### src/rtl/instr_fetch_ctrl_pkg.sv
// Shared definitions for the fetch controller: state encoding and the address/data
// widths used by the Program Counter and the execution unit.
package instr_fetch_ctrl_pkg;

   localparam int AW_DEF = 16;
   localparam int DW_DEF = 16;

   typedef enum logic [1:0] {
      S_IDLE = 2'd0,
      S_REQ  = 2'd1,
      S_FULL = 2'd2,
      S_DROP = 2'd3
   } fetch_state_t;

   // Entry state: fetch immediately unless the core is held halted.
   function automatic fetch_state_t boot_state(input logic halt_i);
      fetch_state_t st;
      if (halt_i) begin
         st = S_IDLE;
      end else begin
         st = S_REQ;
      end
      return st;
   endfunction

endpackage

### src/rtl/instr_fetch_ctrl.sv
// Fetch controller: issues reads at the PC, holds one instruction in the IR,
// drives PC increment/load and squashes fetches made stale by taken branches.
module instr_fetch_ctrl
   import instr_fetch_ctrl_pkg::*;
#(
   parameter int AW = AW_DEF,
   parameter int DW = DW_DEF
) (
   input  logic          clk,
   input  logic          reset,
   input  logic [AW-1:0] pc_out,
   output logic          pc_inc,
   output logic          pc_ld,
   output logic [AW-1:0] pc_in,
   output logic          mem_rd_req,
   output logic [AW-1:0] mem_addr,
   input  logic          mem_rd_ack,
   input  logic [DW-1:0] mem_rd_data,
   output logic          ir_valid,
   output logic [DW-1:0] ir_out,
   output logic [AW-1:0] ir_pc,
   input  logic          ir_ready,
   input  logic          br_taken,
   input  logic [AW-1:0] br_target,
   input  logic          halt,
   output logic [15:0]   fetch_cnt
);

   fetch_state_t  state_r;
   fetch_state_t  state_s;
   fetch_state_t  next_state_s;
   logic          boot_done_r;
   logic          pc_inc_s;
   logic          mem_rd_req_s;
   logic          capture_s;
   logic          accept_s;
   logic          flush_s;
   logic          ir_valid_r;
   logic [DW-1:0] ir_out_r;
   logic [AW-1:0] ir_pc_r;
   logic [15:0]   fetch_cnt_r;

   // Next-state and strobe decode; before the first edge after reset the
   // effective state tracks halt so the entry state never needs an async load.
   always_comb begin
      if (boot_done_r) begin
         state_s = state_r;
      end else begin
         state_s = boot_state(halt);
      end
      next_state_s = state_s;
      pc_inc_s     = 1'b0;
      mem_rd_req_s = 1'b0;
      capture_s    = 1'b0;
      accept_s     = 1'b0;
      flush_s      = 1'b0;
      case (state_s)
         S_IDLE: begin
            if (!halt) begin
               next_state_s = S_REQ;
            end else begin
               next_state_s = S_IDLE;
            end
         end
         S_REQ: begin
            mem_rd_req_s = 1'b1;
            if (mem_rd_ack && !br_taken) begin
               pc_inc_s     = 1'b1;
               capture_s    = 1'b1;
               next_state_s = S_FULL;
            end else if (!mem_rd_ack && br_taken) begin
               next_state_s = S_DROP;
            end else begin
               next_state_s = S_REQ;
            end
         end
         S_FULL: begin
            if (br_taken) begin
               flush_s      = 1'b1;
               next_state_s = boot_state(halt);
            end else if (ir_ready) begin
               accept_s     = 1'b1;
               next_state_s = boot_state(halt);
            end else begin
               next_state_s = S_FULL;
            end
         end
         S_DROP: begin
            mem_rd_req_s = 1'b1;
            if (mem_rd_ack) begin
               next_state_s = boot_state(halt);
            end else begin
               next_state_s = S_DROP;
            end
         end
         default: begin
            next_state_s = boot_state(halt);
         end
      endcase
   end

   // Strobes are held off while reset is asserted so an abandoned request drops at once.
   assign mem_rd_req = mem_rd_req_s & reset;
   assign pc_inc     = pc_inc_s & reset;
   assign pc_ld      = br_taken & reset;
   assign pc_in      = br_target;
   assign mem_addr   = pc_out;
   assign ir_valid   = ir_valid_r;
   assign ir_out     = ir_out_r;
   assign ir_pc      = ir_pc_r;
   assign fetch_cnt  = fetch_cnt_r;

   // FSM state register.
   always_ff @(posedge clk or negedge reset) begin
      if (!reset) begin
         state_r     <= S_IDLE;
         boot_done_r <= 1'b0;
      end else begin
         state_r     <= next_state_s;
         boot_done_r <= 1'b1;
      end
   end

   // Instruction register: load on a clean fetch, invalidate on accept or flush.
   always_ff @(posedge clk or negedge reset) begin
      if (!reset) begin
         ir_valid_r <= 1'b0;
         ir_out_r   <= '0;
         ir_pc_r    <= '0;
      end else if (capture_s) begin
         ir_valid_r <= 1'b1;
         ir_out_r   <= mem_rd_data;
         ir_pc_r    <= pc_out;
      end else if (accept_s || flush_s) begin
         ir_valid_r <= 1'b0;
      end else begin
         ir_valid_r <= ir_valid_r;
      end
   end

   // Count of instructions handed to execute; wraps naturally.
   always_ff @(posedge clk or negedge reset) begin
      if (!reset) begin
         fetch_cnt_r <= 16'h0000;
      end else if (accept_s) begin
         fetch_cnt_r <= fetch_cnt_r + 16'h0001;
      end else begin
         fetch_cnt_r <= fetch_cnt_r;
      end
   end

endmodule

### config.mk
export PLATFORM = asap7
export DESIGN_NAME = instr_fetch_ctrl
export DESIGN_NICKNAME = d
export VERILOG_FILES = /design/src/rtl/instr_fetch_ctrl_pkg.sv /design/src/rtl/instr_fetch_ctrl.sv
export SDC_FILE = /design/constraint.sdc
export NUM_CORES = 1
export LEC_CHECK = 0
export BUFFER_PORTS_ARGS = -buffer_cell BUFx4_ASAP7_75t_R
export CAP_MARGIN = 40
export CORE_MARGIN = 0.5
export CORE_UTILIZATION = 55
export CORNER = BC
export CTS_BUF_LIST = BUFx4_ASAP7_75t_R BUFx8_ASAP7_75t_R
export DETAILED_ROUTE_END_ITERATION = 7
export PLACE_DENSITY = 0.89
export SLEW_MARGIN = 20
export SYNTH_ARGS = -nofsm -noshare
export SYNTH_HDL_FRONTEND = slang
export SYNTH_SLANG_ARGS = --single-unit
export TNS_END_PERCENT = 10
### constraint.sdc
# times in ps, capacitances in fF
create_clock -name clk -period 520 [get_ports clk]
set_input_delay 104 -clock clk [delete_from_list [all_inputs] [get_ports clk]]
set_output_delay 104 -clock clk [all_outputs]
set_load 2 [all_outputs]
==> metrics.txt, run 1 <==
# TYPE chip_impl_metric gauge
chip_impl_metric{name="residual_drc",unit=""} 0
chip_impl_metric{name="cts_setup_buffers",unit=""} 0
chip_impl_metric{name="route.detailed.wl_per_inst",unit="um"} 1.726
chip_impl_metric{name="final_nets",unit=""} 453
chip_impl_metric{name="cpPeakStageDelay",unit="ps"} 50
chip_impl_metric{name="die_span_y",unit="um"} 9.892
chip_impl_metric{name="place.gp.congestion",unit=""} 0.5546
chip_impl_metric{name="final_layout_size_suffix_gt1_frac",unit=""} 0.4937
chip_impl_metric{name="synthToLayoutAreaGrowth",unit="%"} 28.06
chip_impl_metric{name="maxSlewViolCount",unit=""} 0
chip_impl_info{name="crit_family",value="buffers and inverters"} 1
chip_impl_metric{name="max_clk_rate",unit="MHz"} 2980
chip_impl_metric{name="clock_sink_count",unit=""} 52
chip_impl_metric{name="hold_violations",unit=""} 0
chip_impl_metric{name="finalClockSkew",unit="ps"} 2.756
chip_impl_metric{name="core_area",unit="um2"} 76.05
chip_impl_metric{name="holdBufCountCts",unit=""} 0
chip_impl_info{name="mostFrequentLayoutCells",value="BUFx4_ASAP7_75t_R (110), INVx1_ASAP7_75t_R (55), TIEHIx1_ASAP7_75t_R (53)"} 1
chip_impl_metric{name="wl_m4",unit="um"} 78
chip_impl_info{name="slowest_stage",value="OA211x2_ASAP7_75t_R"} 1
chip_impl_metric{name="setup_viol",unit=""} 0
chip_impl_info{name="hp-class",value="flip-flop to flip-flop"} 1
chip_impl_metric{name="multi_input_area",unit="um2"} 17.67
chip_impl_metric{name="synth-warning-count",unit=""} 1
chip_impl_metric{name="rows",unit=""} 32
chip_impl_metric{name="final_period_minus_worst_setup_slack",unit="ps"} 335.5
chip_impl_metric{name="syn-cell-area",unit="um2"} 43.49
chip_impl_metric{name="final_cells",unit=""} 463
chip_impl_metric{name="synth_seq_cells",unit=""} 52
chip_impl_info{name="rsz0062_at_grt",value="false"} 1
chip_impl_metric{name="cts_resized",unit=""} 0
chip_impl_metric{name="slew-limit-headroom",unit=""} 0.6741
chip_impl_metric{name="grt_usage",unit=""} 0.1030
chip_impl_metric{name="timing.critical_path.fanout_max",unit=""} 55
chip_impl_metric{name="power-per-cell-area",unit="mW/mm2"} 8142
chip_impl_metric{name="dp_cells",unit=""} 456
chip_impl_info{name="run_status",value="completed"} 1
chip_impl_info{name="layout.cells.most_common",value="BUFx4_ASAP7_75t_R"} 1
chip_impl_info{name="type_of_the_worst_setup_path",value="input pin to output port"} 1
chip_impl_metric{name="routed-via-count",unit=""} 2927
chip_impl_metric{name="die_area",unit="um2"} 97.85
chip_impl_metric{name="first_pass_iters",unit=""} 2
chip_impl_metric{name="layout.area.seq",unit="um2"} 19.71
chip_impl_metric{name="worst-endpoint-arrival",unit="ps"} 232
chip_impl_metric{name="m3_wirelength",unit="um"} 419
chip_impl_metric{name="post-route-period-util",unit=""} 0.6453
chip_impl_metric{name="drt-total-wl",unit="um"} 799
chip_impl_metric{name="dp_hpwl",unit="um"} 597.9
chip_impl_metric{name="tritoncts.num_buffers",unit=""} 5
chip_impl_metric{name="dr.first_iter.drc_count",unit=""} 20
chip_impl_metric{name="count_of_input_and_output_buffers",unit=""} 105
chip_impl_metric{name="clk_pin_slew_worst_paths",unit="ps"} 20
chip_impl_info{name="path_cells",value="BUFx4 -> OA211x2 -> BUFx4"} 1
chip_impl_metric{name="drt.antenna.violating_nets",unit=""} 0
chip_impl_metric{name="cts_max_path_bufs",unit=""} 2
chip_impl_metric{name="floorplan.initialDensity",unit=""} 0.5719
chip_impl_metric{name="antenna-diode-count",unit=""} 0
chip_impl_metric{name="cells_after_synth",unit=""} 279
chip_impl_metric{name="m2Wirelength",unit="um"} 247
chip_impl_metric{name="critPathBufInv",unit=""} 2
chip_impl_metric{name="cp.required",unit="ps"} 416
chip_impl_metric{name="grt_overflow_total",unit=""} 0
chip_impl_metric{name="vdd.ir_drop.worst",unit="mV"} 1.792
chip_impl_metric{name="drv.max_cap_violation_count",unit=""} 0
chip_impl_metric{name="die-width",unit="um"} 9.892
chip_impl_metric{name="setup-tns-final",unit="ps"} 0
chip_impl_metric{name="ctsHtreeMaxLevel",unit=""} 2
chip_impl_info{name="cts_root_buf",value="BUFx4_ASAP7_75t_R"} 1
chip_impl_info{name="cts_tree",value="built"} 1
chip_impl_info{name="cp-start-kind",value="input pin"} 1
chip_impl_metric{name="nFillCells",unit=""} 393
chip_impl_metric{name="post_drt_via_cell_ratio",unit=""} 6.322
chip_impl_metric{name="grt_pass1_wl",unit="mm"} 1.305
chip_impl_info{name="worst_path_most_repeated_cell",value="BUFx4_ASAP7_75t_R"} 1
chip_impl_metric{name="synth_sequential_area_ratio",unit=""} 0.4532
chip_impl_metric{name="boundaryPins",unit=""} 138
chip_impl_metric{name="first_global_vias",unit=""} 2867
chip_impl_info{name="critical_path_sink_type",value="output port"} 1
chip_impl_metric{name="holdWs",unit="ps"} 42.26
chip_impl_metric{name="worst-slew-pin-transition",unit="ps"} 104.3
chip_impl_metric{name="synthDistinctLibCells",unit=""} 25
chip_impl_metric{name="leakage_power_figure",unit="nW"} 27.26
chip_impl_metric{name="clkLatencyLatePin",unit="ps"} 43
chip_impl_metric{name="synth_area_per_inst",unit="um2"} 0.1559
chip_impl_metric{name="grt_start_max_net_pins",unit=""} 56
[sequential cells by signal (all words and copies together), names as in the netlist]
name and flops:
fetch_cnt 16, ir_out 16, ir_pc 16, state_r 2, boot_done_r 1, ir_valid 1
[per-stage QoR]
step	setup slack, ps	cell area, um2	utilization	total power [mW]
after floorplan	211.1	45.77	-	0.3075
after global routing	187.4	55.70	0.7324	0.4674
final	184.5	55.70	0.7324	0.4535
after detailed placement	193.0	55.04	0.7237	0.3855
after global placement	193.5	55.04	0.7237	0.3829
after CTS	192.1	55.70	0.7324	0.4554
[report_power, final]
group	switching, mW	internal [mW]	total [mW]
registers	0.0173	0.177	0.194
logic	0.0825	0.104	0.187
clock network	0.0469	0.0254	0.0723
[cell families after synthesis]
logic type,Yosys count,synth area share
AOI/OAI and AO/OA,74,0.2715
xor gates and xnor gates,15,0.05800
buffers and inverters,103,0.1395
DFF,52,0.4532
other,1,0.001006
and+or+nand+nor,34,0.07677
[tightest hold or removal path, delay by kind of cell, from the launching register on]
kind,cells,cell delay (ps)
flip-flops,1,40
XOR/XNOR,1,7
buffers and inverters,1,9
[routing by layer]
| layer | GRT usage | vias to the layer above |
|---|---|---|
| M1 | - | 1057 |
| M2 | 0.2091 | 1555 |
| M7 | 0 | - |
| M3 | 0.2185 | 218 |
| M4 | 0.03605 | 89 |
| M5 | 0.03960 | 8 |
| M6 | 0.002747 | 0 |
[area by class of cell]
cell class	instances	share of cell area
Tie cell	53	0.04162
Sequential cell	52	0.3539
Clock inverter	2	0.002618
Clock buffer	5	0.009162
Inverter	55	0.04319
Timing Repair Buffer	109	0.1987
Tap cell	64	0.03351
Multi-Input combinational cell	123	0.3173
[synthesized netlist by cell type]
cell                      n  area (um2)
AND2x2_ASAP7_75t_R        4      0.3499
AND3x1_ASAP7_75t_R        1     0.08748
AO211x2_ASAP7_75t_R      32       7.465
AO21x1_ASAP7_75t_R        3      0.2624
AOI21x1_ASAP7_75t_R       2      0.2333
BUFx2_ASAP7_75t_R        45       3.281
BUFx3_ASAP7_75t_R         1     0.08748
BUFx6f_ASAP7_75t_R        2      0.2916
DFFASRHQNx1_ASAP7_75t_R  52       19.71
INVx1_ASAP7_75t_R        55       2.406
NAND2x1_ASAP7_75t_R       3      0.2624
NAND3x1_ASAP7_75t_R       1      0.1604
NOR2x1_ASAP7_75t_R        2      0.1750
OA211x2_ASAP7_75t_R       3      0.3499
OA21x2_ASAP7_75t_R       32       3.266
OAI21x1_ASAP7_75t_R       2      0.2333
OR2x2_ASAP7_75t_R         1     0.08748
OR3x1_ASAP7_75t_R         8      0.6998
OR3x2_ASAP7_75t_R         1      0.1021
OR4x1_ASAP7_75t_R         8      0.8165
OR5x1_ASAP7_75t_R         4      0.4666
OR5x2_ASAP7_75t_R         1      0.1312
TIEHIx1_ASAP7_75t_R       1     0.04374
XNOR2x1_ASAP7_75t_R       8       1.400
XNOR2x2_ASAP7_75t_R       7       1.123
[final timing paths]
check,startpoint,to,slack [ps],cells after the start
max in group asynchronous,reset,state_r[1]$_DFF_PN0_,418,1
worst min register to register,fetch_cnt[15]$_DFFE_PN0P_,fetch_cnt[15]$_DFFE_PN0P_,42,2
min in group asynchronous,reset,ir_out[5]$_DFFE_PN0P_,76,1
worst max register to register,boot_done_r$_DFF_PN0_,ir_pc[7]$_DFFE_PN0P_,309,4
worst max-delay path,reset,mem_rd_req,184,3
worst min-delay path,fetch_cnt[15]$_DFFE_PN0P_,fetch_cnt[15]$_DFFE_PN0P_,42,2
Note: power is estimated with default switching activity, not from simulation.
==> run 2, diff against run 1 <==
- CORE_UTILIZATION: 55 -> 46
- PLACE_DENSITY: 0.89 -> 0.79
- clock period: 520 -> 306 ps (I/O delays scaled with it)
==> run 2 against run 1 <==
  * Sequential share of layout area fell by 0.18 points
  * Register-to-register slack got worse by 220 ps
  * Via count fell by 1.6%
  * Final cell count rose by 1.5%
  * Combinational power rose by 70%
  * Critical path depth rose by 1
  * Total power rose by 70%
  * Non-clock buffer count rose by 1
  * Clock skew barely moved
  * Setup slack got worse by 130 ps
==> metrics.txt, run 2 (synthesis gave the netlist of run 1 again) <==
# TYPE chip_impl_metric gauge
chip_impl_metric{name="first_pass_iters",unit=""} 3
chip_impl_metric{name="clock_sink_count",unit=""} 52
chip_impl_metric{name="grt_overflow_total",unit=""} 0
chip_impl_info{name="critical_path_sink_type",value="output port"} 1
chip_impl_metric{name="setup-tns-final",unit="ps"} 0
chip_impl_metric{name="clk_pin_slew_worst_paths",unit="ps"} 20
chip_impl_metric{name="holdBufCountCts",unit=""} 0
chip_impl_metric{name="timing.critical_path.fanout_max",unit=""} 9
chip_impl_metric{name="grt_pass1_wl",unit="mm"} 1.268
chip_impl_info{name="cts_root_buf",value="BUFx4_ASAP7_75t_R"} 1
chip_impl_metric{name="die_area",unit="um2"} 115.0
chip_impl_info{name="cp-start-kind",value="flip-flop"} 1
chip_impl_metric{name="share_seq_of_total_power",unit=""} 0.428
chip_impl_metric{name="dr.first_iter.drc_count",unit=""} 85
chip_impl_metric{name="finalClockSkew",unit="ps"} 2.736
chip_impl_metric{name="cts_setup_buffers",unit=""} 0
chip_impl_metric{name="rows",unit=""} 35
chip_impl_metric{name="intPower",unit="uW"} 527.0
chip_impl_metric{name="antenna-diode-count",unit=""} 0
chip_impl_info{name="layout.cells.most_common",value="BUFx4_ASAP7_75t_R"} 1
chip_impl_metric{name="drt-total-wl",unit="um"} 789
chip_impl_metric{name="synthToLayoutAreaGrowth",unit="%"} 28.70
chip_impl_metric{name="residual_drc",unit=""} 0
chip_impl_info{name="hp-class",value="input pin to async pin"} 1
chip_impl_metric{name="post_drt_via_cell_ratio",unit=""} 6.130
chip_impl_metric{name="first_global_vias",unit=""} 2904
chip_impl_metric{name="tritoncts.num_buffers",unit=""} 5
chip_impl_metric{name="count_of_input_and_output_buffers",unit=""} 105
chip_impl_metric{name="floorplan.initialDensity",unit=""} 0.4761
chip_impl_info{name="run_status",value="completed"} 1
chip_impl_metric{name="final_layout_size_suffix_gt1_frac",unit=""} 0.4950
chip_impl_metric{name="drt.antenna.violating_nets",unit=""} 0
chip_impl_metric{name="route.detailed.wl_per_inst",unit="um"} 1.679
chip_impl_metric{name="power_switching",unit="uW"} 243.8
chip_impl_metric{name="dp_hpwl",unit="um"} 594.9
chip_impl_metric{name="worst-slew-pin-transition",unit="ps"} 91.57
chip_impl_info{name="mostFrequentLayoutCells",value="BUFx4_ASAP7_75t_R (111), INVx1_ASAP7_75t_R (55), TIEHIx1_ASAP7_75t_R (53)"} 1
chip_impl_metric{name="cp.required",unit="ps"} 245
chip_impl_metric{name="power.switching_fraction",unit=""} 0.3163
chip_impl_metric{name="routed-via-count",unit=""} 2881
chip_impl_metric{name="clock_power_share",unit=""} 0.160
chip_impl_metric{name="post-route-period-util",unit=""} 0.8159
chip_impl_metric{name="nFillCells",unit=""} 494
chip_impl_metric{name="boundaryPins",unit=""} 138
chip_impl_metric{name="drv.max_cap_violation_count",unit=""} 0
chip_impl_metric{name="ctsHtreeMaxLevel",unit=""} 2
chip_impl_metric{name="core_area",unit="um2"} 91.34
chip_impl_metric{name="maxSlewViolCount",unit=""} 0
chip_impl_metric{name="holdWs",unit="ps"} 20.22
chip_impl_metric{name="setup_viol",unit=""} 0
chip_impl_metric{name="slew-limit-headroom",unit=""} 0.7139
chip_impl_metric{name="power.combinational.fraction",unit=""} 0.412
chip_impl_metric{name="power-per-cell-area",unit="mW/mm2"} 13770
chip_impl_metric{name="vdd.ir_drop.worst",unit="mV"} 3.346
chip_impl_metric{name="place.gp.congestion",unit=""} 0.5319
chip_impl_metric{name="die_span_y",unit="um"} 10.72
chip_impl_info{name="type_of_the_worst_setup_path",value="flip-flop to output port"} 1
chip_impl_metric{name="leakage_power_figure",unit="nW"} 27.34
chip_impl_metric{name="cts_resized",unit=""} 0
chip_impl_metric{name="die-width",unit="um"} 10.72
chip_impl_metric{name="hold_violations",unit=""} 0
chip_impl_info{name="cts_tree",value="built"} 1
chip_impl_metric{name="grt_start_max_net_pins",unit=""} 40
chip_impl_metric{name="worst-endpoint-arrival",unit="ps"} 188
chip_impl_info{name="rsz0062_at_grt",value="false"} 1
chip_impl_metric{name="grt_usage",unit=""} 0.08649
chip_impl_metric{name="final_nets",unit=""} 454
chip_impl_metric{name="final_period_minus_worst_setup_slack",unit="ps"} 249.7
chip_impl_metric{name="max_clk_rate",unit="MHz"} 4005
chip_impl_metric{name="clkLatencyLatePin",unit="ps"} 42
chip_impl_metric{name="cts_max_path_bufs",unit=""} 2
run 2: cell count changes in the layout (fill, tap and decap cells not counted):
cell	delta
BUFx4_ASAP7_75t_R	+1
BUFx3_ASAP7_75t_R	+1
INVx2_ASAP7_75t_R	+1
INVx3_ASAP7_75t_R	-2
run 2: path summary, 6_finish.rpt:
| path | start | to | slack, ps | cells past startpoint |
|---|---|---|---|---|
| hold / removal | reset | ir_pc[15]$_DFFE_PN0P_ | 20 | 1 |
| hold reg to reg | fetch_cnt[15]$_DFFE_PN0P_ | fetch_cnt[15]$_DFFE_PN0P_ | 42 | 2 |
| max in group asynchronous | reset | ir_out[3]$_DFFE_PN0P_ | 225 | 2 |
| setup reg to reg | boot_done_r$_DFF_PN0_ | ir_out[5]$_DFFE_PN0P_ | 91 | 4 |
| min in group clk | halt | state_r[0]$_DFF_PN0_ | 42 | 3 |
| setup / recovery | boot_done_r$_DFF_PN0_ | pc_inc | 56 | 4 |
run 2: power groups by stage:
stage	Clock (mW)	Sequential (mW)	Combinational, mW
5_1_grt	0.133	0.333	0.331
4_1_cts	0.126	0.330	0.320
6_report	0.123	0.330	0.317
2_1_floorplan	0	0.332	0.190
3_5_place_dp	0	0.337	0.318
3_3_place_gp	0	0.336	0.316
run 2: routing by layer:
layer	GRT usage	routed length, um
M2	0.1804	260
M3	0.1841	403
M4	0.02347	67
M5	0.03256	55
M6	0.004118	1
M7	0	0
run 2: critical path, stage by stage (launching register included):
cell,delay (ps)
DFFASRHQNx1_ASAP7_75t_R,65
OR3x1_ASAP7_75t_R,30
AOI21x1_ASAP7_75t_R,13
AND2x2_ASAP7_75t_R,17
BUFx4_ASAP7_75t_R,18
run 2: cell type report:
class | count | area [um2] | share of cell area
flip-flops and latches | 52 | 19.71 | 0.3522
multi-input cells | 123 | 17.67 | 0.3157
repair buffers | 110 | 11.15 | 0.1993
inverters | 55 | 2.406 | 0.04298
tie cells | 53 | 2.318 | 0.04142
well taps | 70 | 2.041 | 0.03647
clock buffers | 6 | 0.6124 | 0.01094
clock inverters | 1 | 0.05832 | 0.001042
run 2: metrics by stage:
stage / instances / util / power, mW / setup slack (ps) / instance area (um2)
global placement: 463 / 0.6054 / 0.6519 / 89.21 / 55.30
finish: 470 / 0.6128 / 0.7708 / 56.33 / 55.97
global route: 470 / 0.6128 / 0.7968 / 48.84 / 55.97
CTS: 470 / 0.6128 / 0.7767 / 55.30 / 55.97
detailed placement: 463 / 0.6054 / 0.6557 / 87.84 / 55.30
floorplan: 331 / - / 0.5225 / 75.93 / 45.77
==> run 3, diff against run 2 <==
- ABC_AREA: unset -> 1
- CORE_UTILIZATION: 46 -> 47
- PLACE_DENSITY: 0.79 -> 0.81
- clock period: 306 -> 207 ps (I/O delays scaled with it)
==> run 3 against run 2 <==
  * The flow now finishes with violations (negative setup slack)
  * Via count is 1.5% higher
  * Die area hardly changed
  * Critical path depth unchanged
  * Critical path type unchanged
  * Critical endpoint unchanged
  * Largest power group is now combinational logic
==> metrics.txt, run 3 <==
# TYPE chip_impl_metric gauge
chip_impl_metric{name="post-route-period-util",unit=""} 1.014
chip_impl_metric{name="wl_m4",unit="um"} 64
chip_impl_info{name="type_of_the_worst_setup_path",value="flip-flop to output port"} 1
chip_impl_info{name="netlist_top_cells_area",value="DFFASRHQNx1_ASAP7_75t_R (44%), INVx1_ASAP7_75t_R (9.3%), OAI21x1_ASAP7_75t_R (8.9%)"} 1
chip_impl_metric{name="route.detailed.wl_per_inst",unit="um"} 1.308
chip_impl_metric{name="m2Wirelength",unit="um"} 244
chip_impl_metric{name="slew-limit-headroom",unit=""} 0.7640
chip_impl_metric{name="worst-endpoint-arrival",unit="ps"} 168
chip_impl_metric{name="power.switching_fraction",unit=""} 0.3442
chip_impl_metric{name="grt_start_max_net_pins",unit=""} 33
chip_impl_info{name="cts_tree",value="built"} 1
chip_impl_info{name="netlist_top_cells_count",value="INVx1_ASAP7_75t_R (94), DFFASRHQNx1_ASAP7_75t_R (52), NAND2x1_ASAP7_75t_R (42)"} 1
chip_impl_metric{name="synth_sequential_area_ratio",unit=""} 0.4440
chip_impl_metric{name="share_seq_of_total_power",unit=""} 0.382
chip_impl_info{name="yosys_most_used_dff",value="DFFASRHQNx1_ASAP7_75t_R"} 1
chip_impl_info{name="rsz0062_at_grt",value="true"} 1
chip_impl_metric{name="synthToLayoutAreaGrowth",unit="%"} 30.71
chip_impl_info{name="cp-start-kind",value="flip-flop"} 1
chip_impl_metric{name="drv.max_cap_violation_count",unit=""} 0
chip_impl_metric{name="cpPeakStageDelay",unit="ps"} 55
chip_impl_metric{name="ctsHtreeMaxLevel",unit=""} 2
chip_impl_metric{name="synth_seq_cells",unit=""} 52
chip_impl_metric{name="post_drt_via_cell_ratio",unit=""} 5.324
chip_impl_metric{name="first_global_vias",unit=""} 2980
chip_impl_info{name="most_repeated_cell_in_the_gate_level_netlist_after_synthesis",value="INVx1_ASAP7_75t_R"} 1
chip_impl_metric{name="finalClockSkew",unit="ps"} 3.250
chip_impl_metric{name="power.combinational.fraction",unit=""} 0.437
chip_impl_metric{name="power-per-cell-area",unit="mW/mm2"} 20560
chip_impl_metric{name="report.power.total",unit="mW"} 1.193
chip_impl_metric{name="worst_slack",unit="ps"} -2.799
chip_impl_metric{name="worst-slew-pin-transition",unit="ps"} 75.52
chip_impl_metric{name="critPathBufInv",unit=""} 2
chip_impl_metric{name="intPower",unit="uW"} 782.6
chip_impl_metric{name="syn-cell-area",unit="um2"} 44.40
chip_impl_metric{name="floorplan.initialDensity",unit=""} 0.4860
chip_impl_metric{name="max_clk_rate",unit="MHz"} 4766
chip_impl_metric{name="cp.depth",unit=""} 4
chip_impl_metric{name="ff2ff_setup_slack",unit="ps"} 9
chip_impl_info{name="critical_path_sink_type",value="output port"} 1
chip_impl_metric{name="die_area",unit="um2"} 114.9
chip_impl_info{name="crit_family",value="flip-flops"} 1
chip_impl_metric{name="drt-total-wl",unit="um"} 718
chip_impl_metric{name="cts_max_path_bufs",unit=""} 2
chip_impl_info{name="synth_largest_area_cell",value="DFFASRHQNx1_ASAP7_75t_R"} 1
chip_impl_metric{name="vdd.ir_drop.worst",unit="mV"} 5.351
chip_impl_metric{name="m3_wirelength",unit="um"} 371
chip_impl_metric{name="holdWs",unit="ps"} 2.180
chip_impl_metric{name="place.gp.congestion",unit=""} 0.5153
chip_impl_metric{name="synth-warning-count",unit=""} 1
chip_impl_info{name="regToRegStartpoint",value="boot_done_r$_DFF_PN0_"} 1
chip_impl_metric{name="power_switching",unit="uW"} 410.7
chip_impl_info{name="hp-class",value="input pin to async pin"} 1
chip_impl_info{name="failed_checks",value="negative setup slack"} 1
chip_impl_info{name="path_cells",value="BUFx3 -> AOI211x1 -> AND3x1 -> BUFx4f"} 1
chip_impl_metric{name="die_span_y",unit="um"} 10.72
chip_impl_metric{name="clk_pin_slew_worst_paths",unit="ps"} 21
chip_impl_metric{name="tritoncts.num_buffers",unit=""} 5
chip_impl_info{name="top_layer_reached_by_signal_wires",value="M6"} 1
chip_impl_metric{name="yosysTopAreaCellShare",unit=""} 0.4440
chip_impl_metric{name="synth_area_per_inst",unit="um2"} 0.1302
chip_impl_info{name="slowest_stage",value="DFFASRHQNx1_ASAP7_75t_R"} 1
chip_impl_metric{name="leakage_power_figure",unit="nW"} 30.29
chip_impl_metric{name="dp_hpwl",unit="um"} 592.4
chip_impl_metric{name="boundaryPins",unit=""} 138
chip_impl_metric{name="synthDistinctLibCells",unit=""} 25
chip_impl_metric{name="routed-via-count",unit=""} 2923
chip_impl_metric{name="grt_overflow_total",unit=""} 0
chip_impl_metric{name="timing.critical_path.fanout_max",unit=""} 3
chip_impl_metric{name="die-width",unit="um"} 10.72
chip_impl_metric{name="rows",unit=""} 35
chip_impl_metric{name="clock_power_share",unit=""} 0.181
chip_impl_metric{name="hold_violations",unit=""} 0
chip_impl_metric{name="setup_viol",unit=""} 1
chip_impl_metric{name="maxSlewViolCount",unit=""} 0
chip_impl_metric{name="drt.antenna.violating_nets",unit=""} 0
chip_impl_metric{name="grt_pass1_wl",unit="mm"} 1.200
chip_impl_metric{name="count_of_input_and_output_buffers",unit=""} 105
chip_impl_metric{name="first_pass_iters",unit=""} 2
chip_impl_metric{name="antenna-diode-count",unit=""} 0
chip_impl_info{name="cts_root_buf",value="BUFx4_ASAP7_75t_R"} 1
chip_impl_metric{name="final_nets",unit=""} 532
chip_impl_info{name="layout.cells.most_common",value="BUFx4_ASAP7_75t_R"} 1
chip_impl_metric{name="final_layout_size_suffix_gt1_frac",unit=""} 0.3132
chip_impl_info{name="mostFrequentLayoutCells",value="BUFx4_ASAP7_75t_R (110), INVx1_ASAP7_75t_R (94), TIEHIx1_ASAP7_75t_R (53)"} 1
chip_impl_metric{name="cells_after_synth",unit=""} 341
chip_impl_metric{name="final_period_minus_worst_setup_slack",unit="ps"} 209.8
chip_impl_metric{name="grt_usage",unit=""} 0.08044
chip_impl_metric{name="clock_sink_count",unit=""} 52
chip_impl_metric{name="residual_drc",unit=""} 0
chip_impl_info{name="run_status",value="complete, but fails checks"} 1
chip_impl_metric{name="cp.required",unit="ps"} 166
chip_impl_metric{name="synth-async-reset-ratio",unit=""} 1.000
chip_impl_info{name="worstReg2RegEnd",value="ir_out[5]$_DFFE_PN0P_"} 1
chip_impl_metric{name="place_worst_setup_slack",unit="ps"} 13.63
chip_impl_metric{name="core_area",unit="um2"} 91.34
chip_impl_metric{name="dr.first_iter.drc_count",unit=""} 21
chip_impl_metric{name="clkLatencyLatePin",unit="ps"} 44
chip_impl_metric{name="worst-r2r-cell-count",unit=""} 8
[run 3: how the worst max path moves through the flow]
stage	start	endpoint	slack, ps
floorplan	boot_done_r$_DFF_PN0_	ir_out[10]$_DFFE_PN0P_	9
global placement	fetch_cnt[3]$_DFFE_PN0P_	fetch_cnt[12]$_DFFE_PN0P_	20
detailed placement	fetch_cnt[3]$_DFFE_PN0P_	fetch_cnt[12]$_DFFE_PN0P_	14
CTS	boot_done_r$_DFF_PN0_	pc_inc	-3
global route	boot_done_r$_DFF_PN0_	pc_inc	-9
finish	boot_done_r$_DFF_PN0_	pc_inc	-3
[run 3: area by class of cell]
type | count | area [um2]
Timing Repair Buffer | 118 | 12.06
Fill cell | 528 | 33.32
Tap cell | 70 | 2.041
Clock buffer | 8 | 0.8894
Inverter | 95 | 4.170
Sequential cell | 52 | 19.71
Multi-Input combinational cell | 153 | 16.84
Tie cell | 53 | 2.318
[run 3: logic make-up (layout without fill, tap and decap cells)]
family,after synthesis,in the layout,synth area share
buf+inv,135,221,0.1757
flops,52,52,0.4440
xor+xnor,8,8,0.02890
other cells,1,53,0.0009852
compound gates,46,46,0.1205
simple gates,99,99,0.2299
[run 3: layer usage]
metal  GRT usage  vias to the layer above
M5       0.02171                       10
M3        0.1774                      185
M1             -                     1174
M4       0.02744                       75
M7             0                        -
M6      0.002377                        0
M2        0.1624                     1479
[run 3: timing repair]
item                                    CTS  global route
pin swaps                                 1             0
setup buffers                             4             0
endpoints found under the hold margin     0             0
gates resized for setup                   2             1
hold buffers                              0             0
endpoints found under the setup margin    2             5
[run 3: per-stage QoR]
step | util | setup TNS, ps | instances | area, um2
finish | 0.6353 | -2.799 | 549 | 58.03
global route | 0.6353 | -10.96 | 549 | 58.03
CTS | 0.6346 | -3.112 | 549 | 57.97
detailed placement | 0.6208 | 0 | 537 | 56.70
global placement | 0.6208 | 0 | 537 | 56.70
floorplan | - | 0 | 393 | 46.67
[run 3: power groups by stage]
stage / clock (mW) / combinational [mW] / sequential [mW]
4_1_cts: 0.221 / 0.526 / 0.457
6_report: 0.216 / 0.521 / 0.456
5_1_grt: 0.230 / 0.546 / 0.460
2_1_floorplan: 0 / 0.332 / 0.463
3_3_place_gp: 0 / 0.511 / 0.465
3_5_place_dp: 0 / 0.516 / 0.468
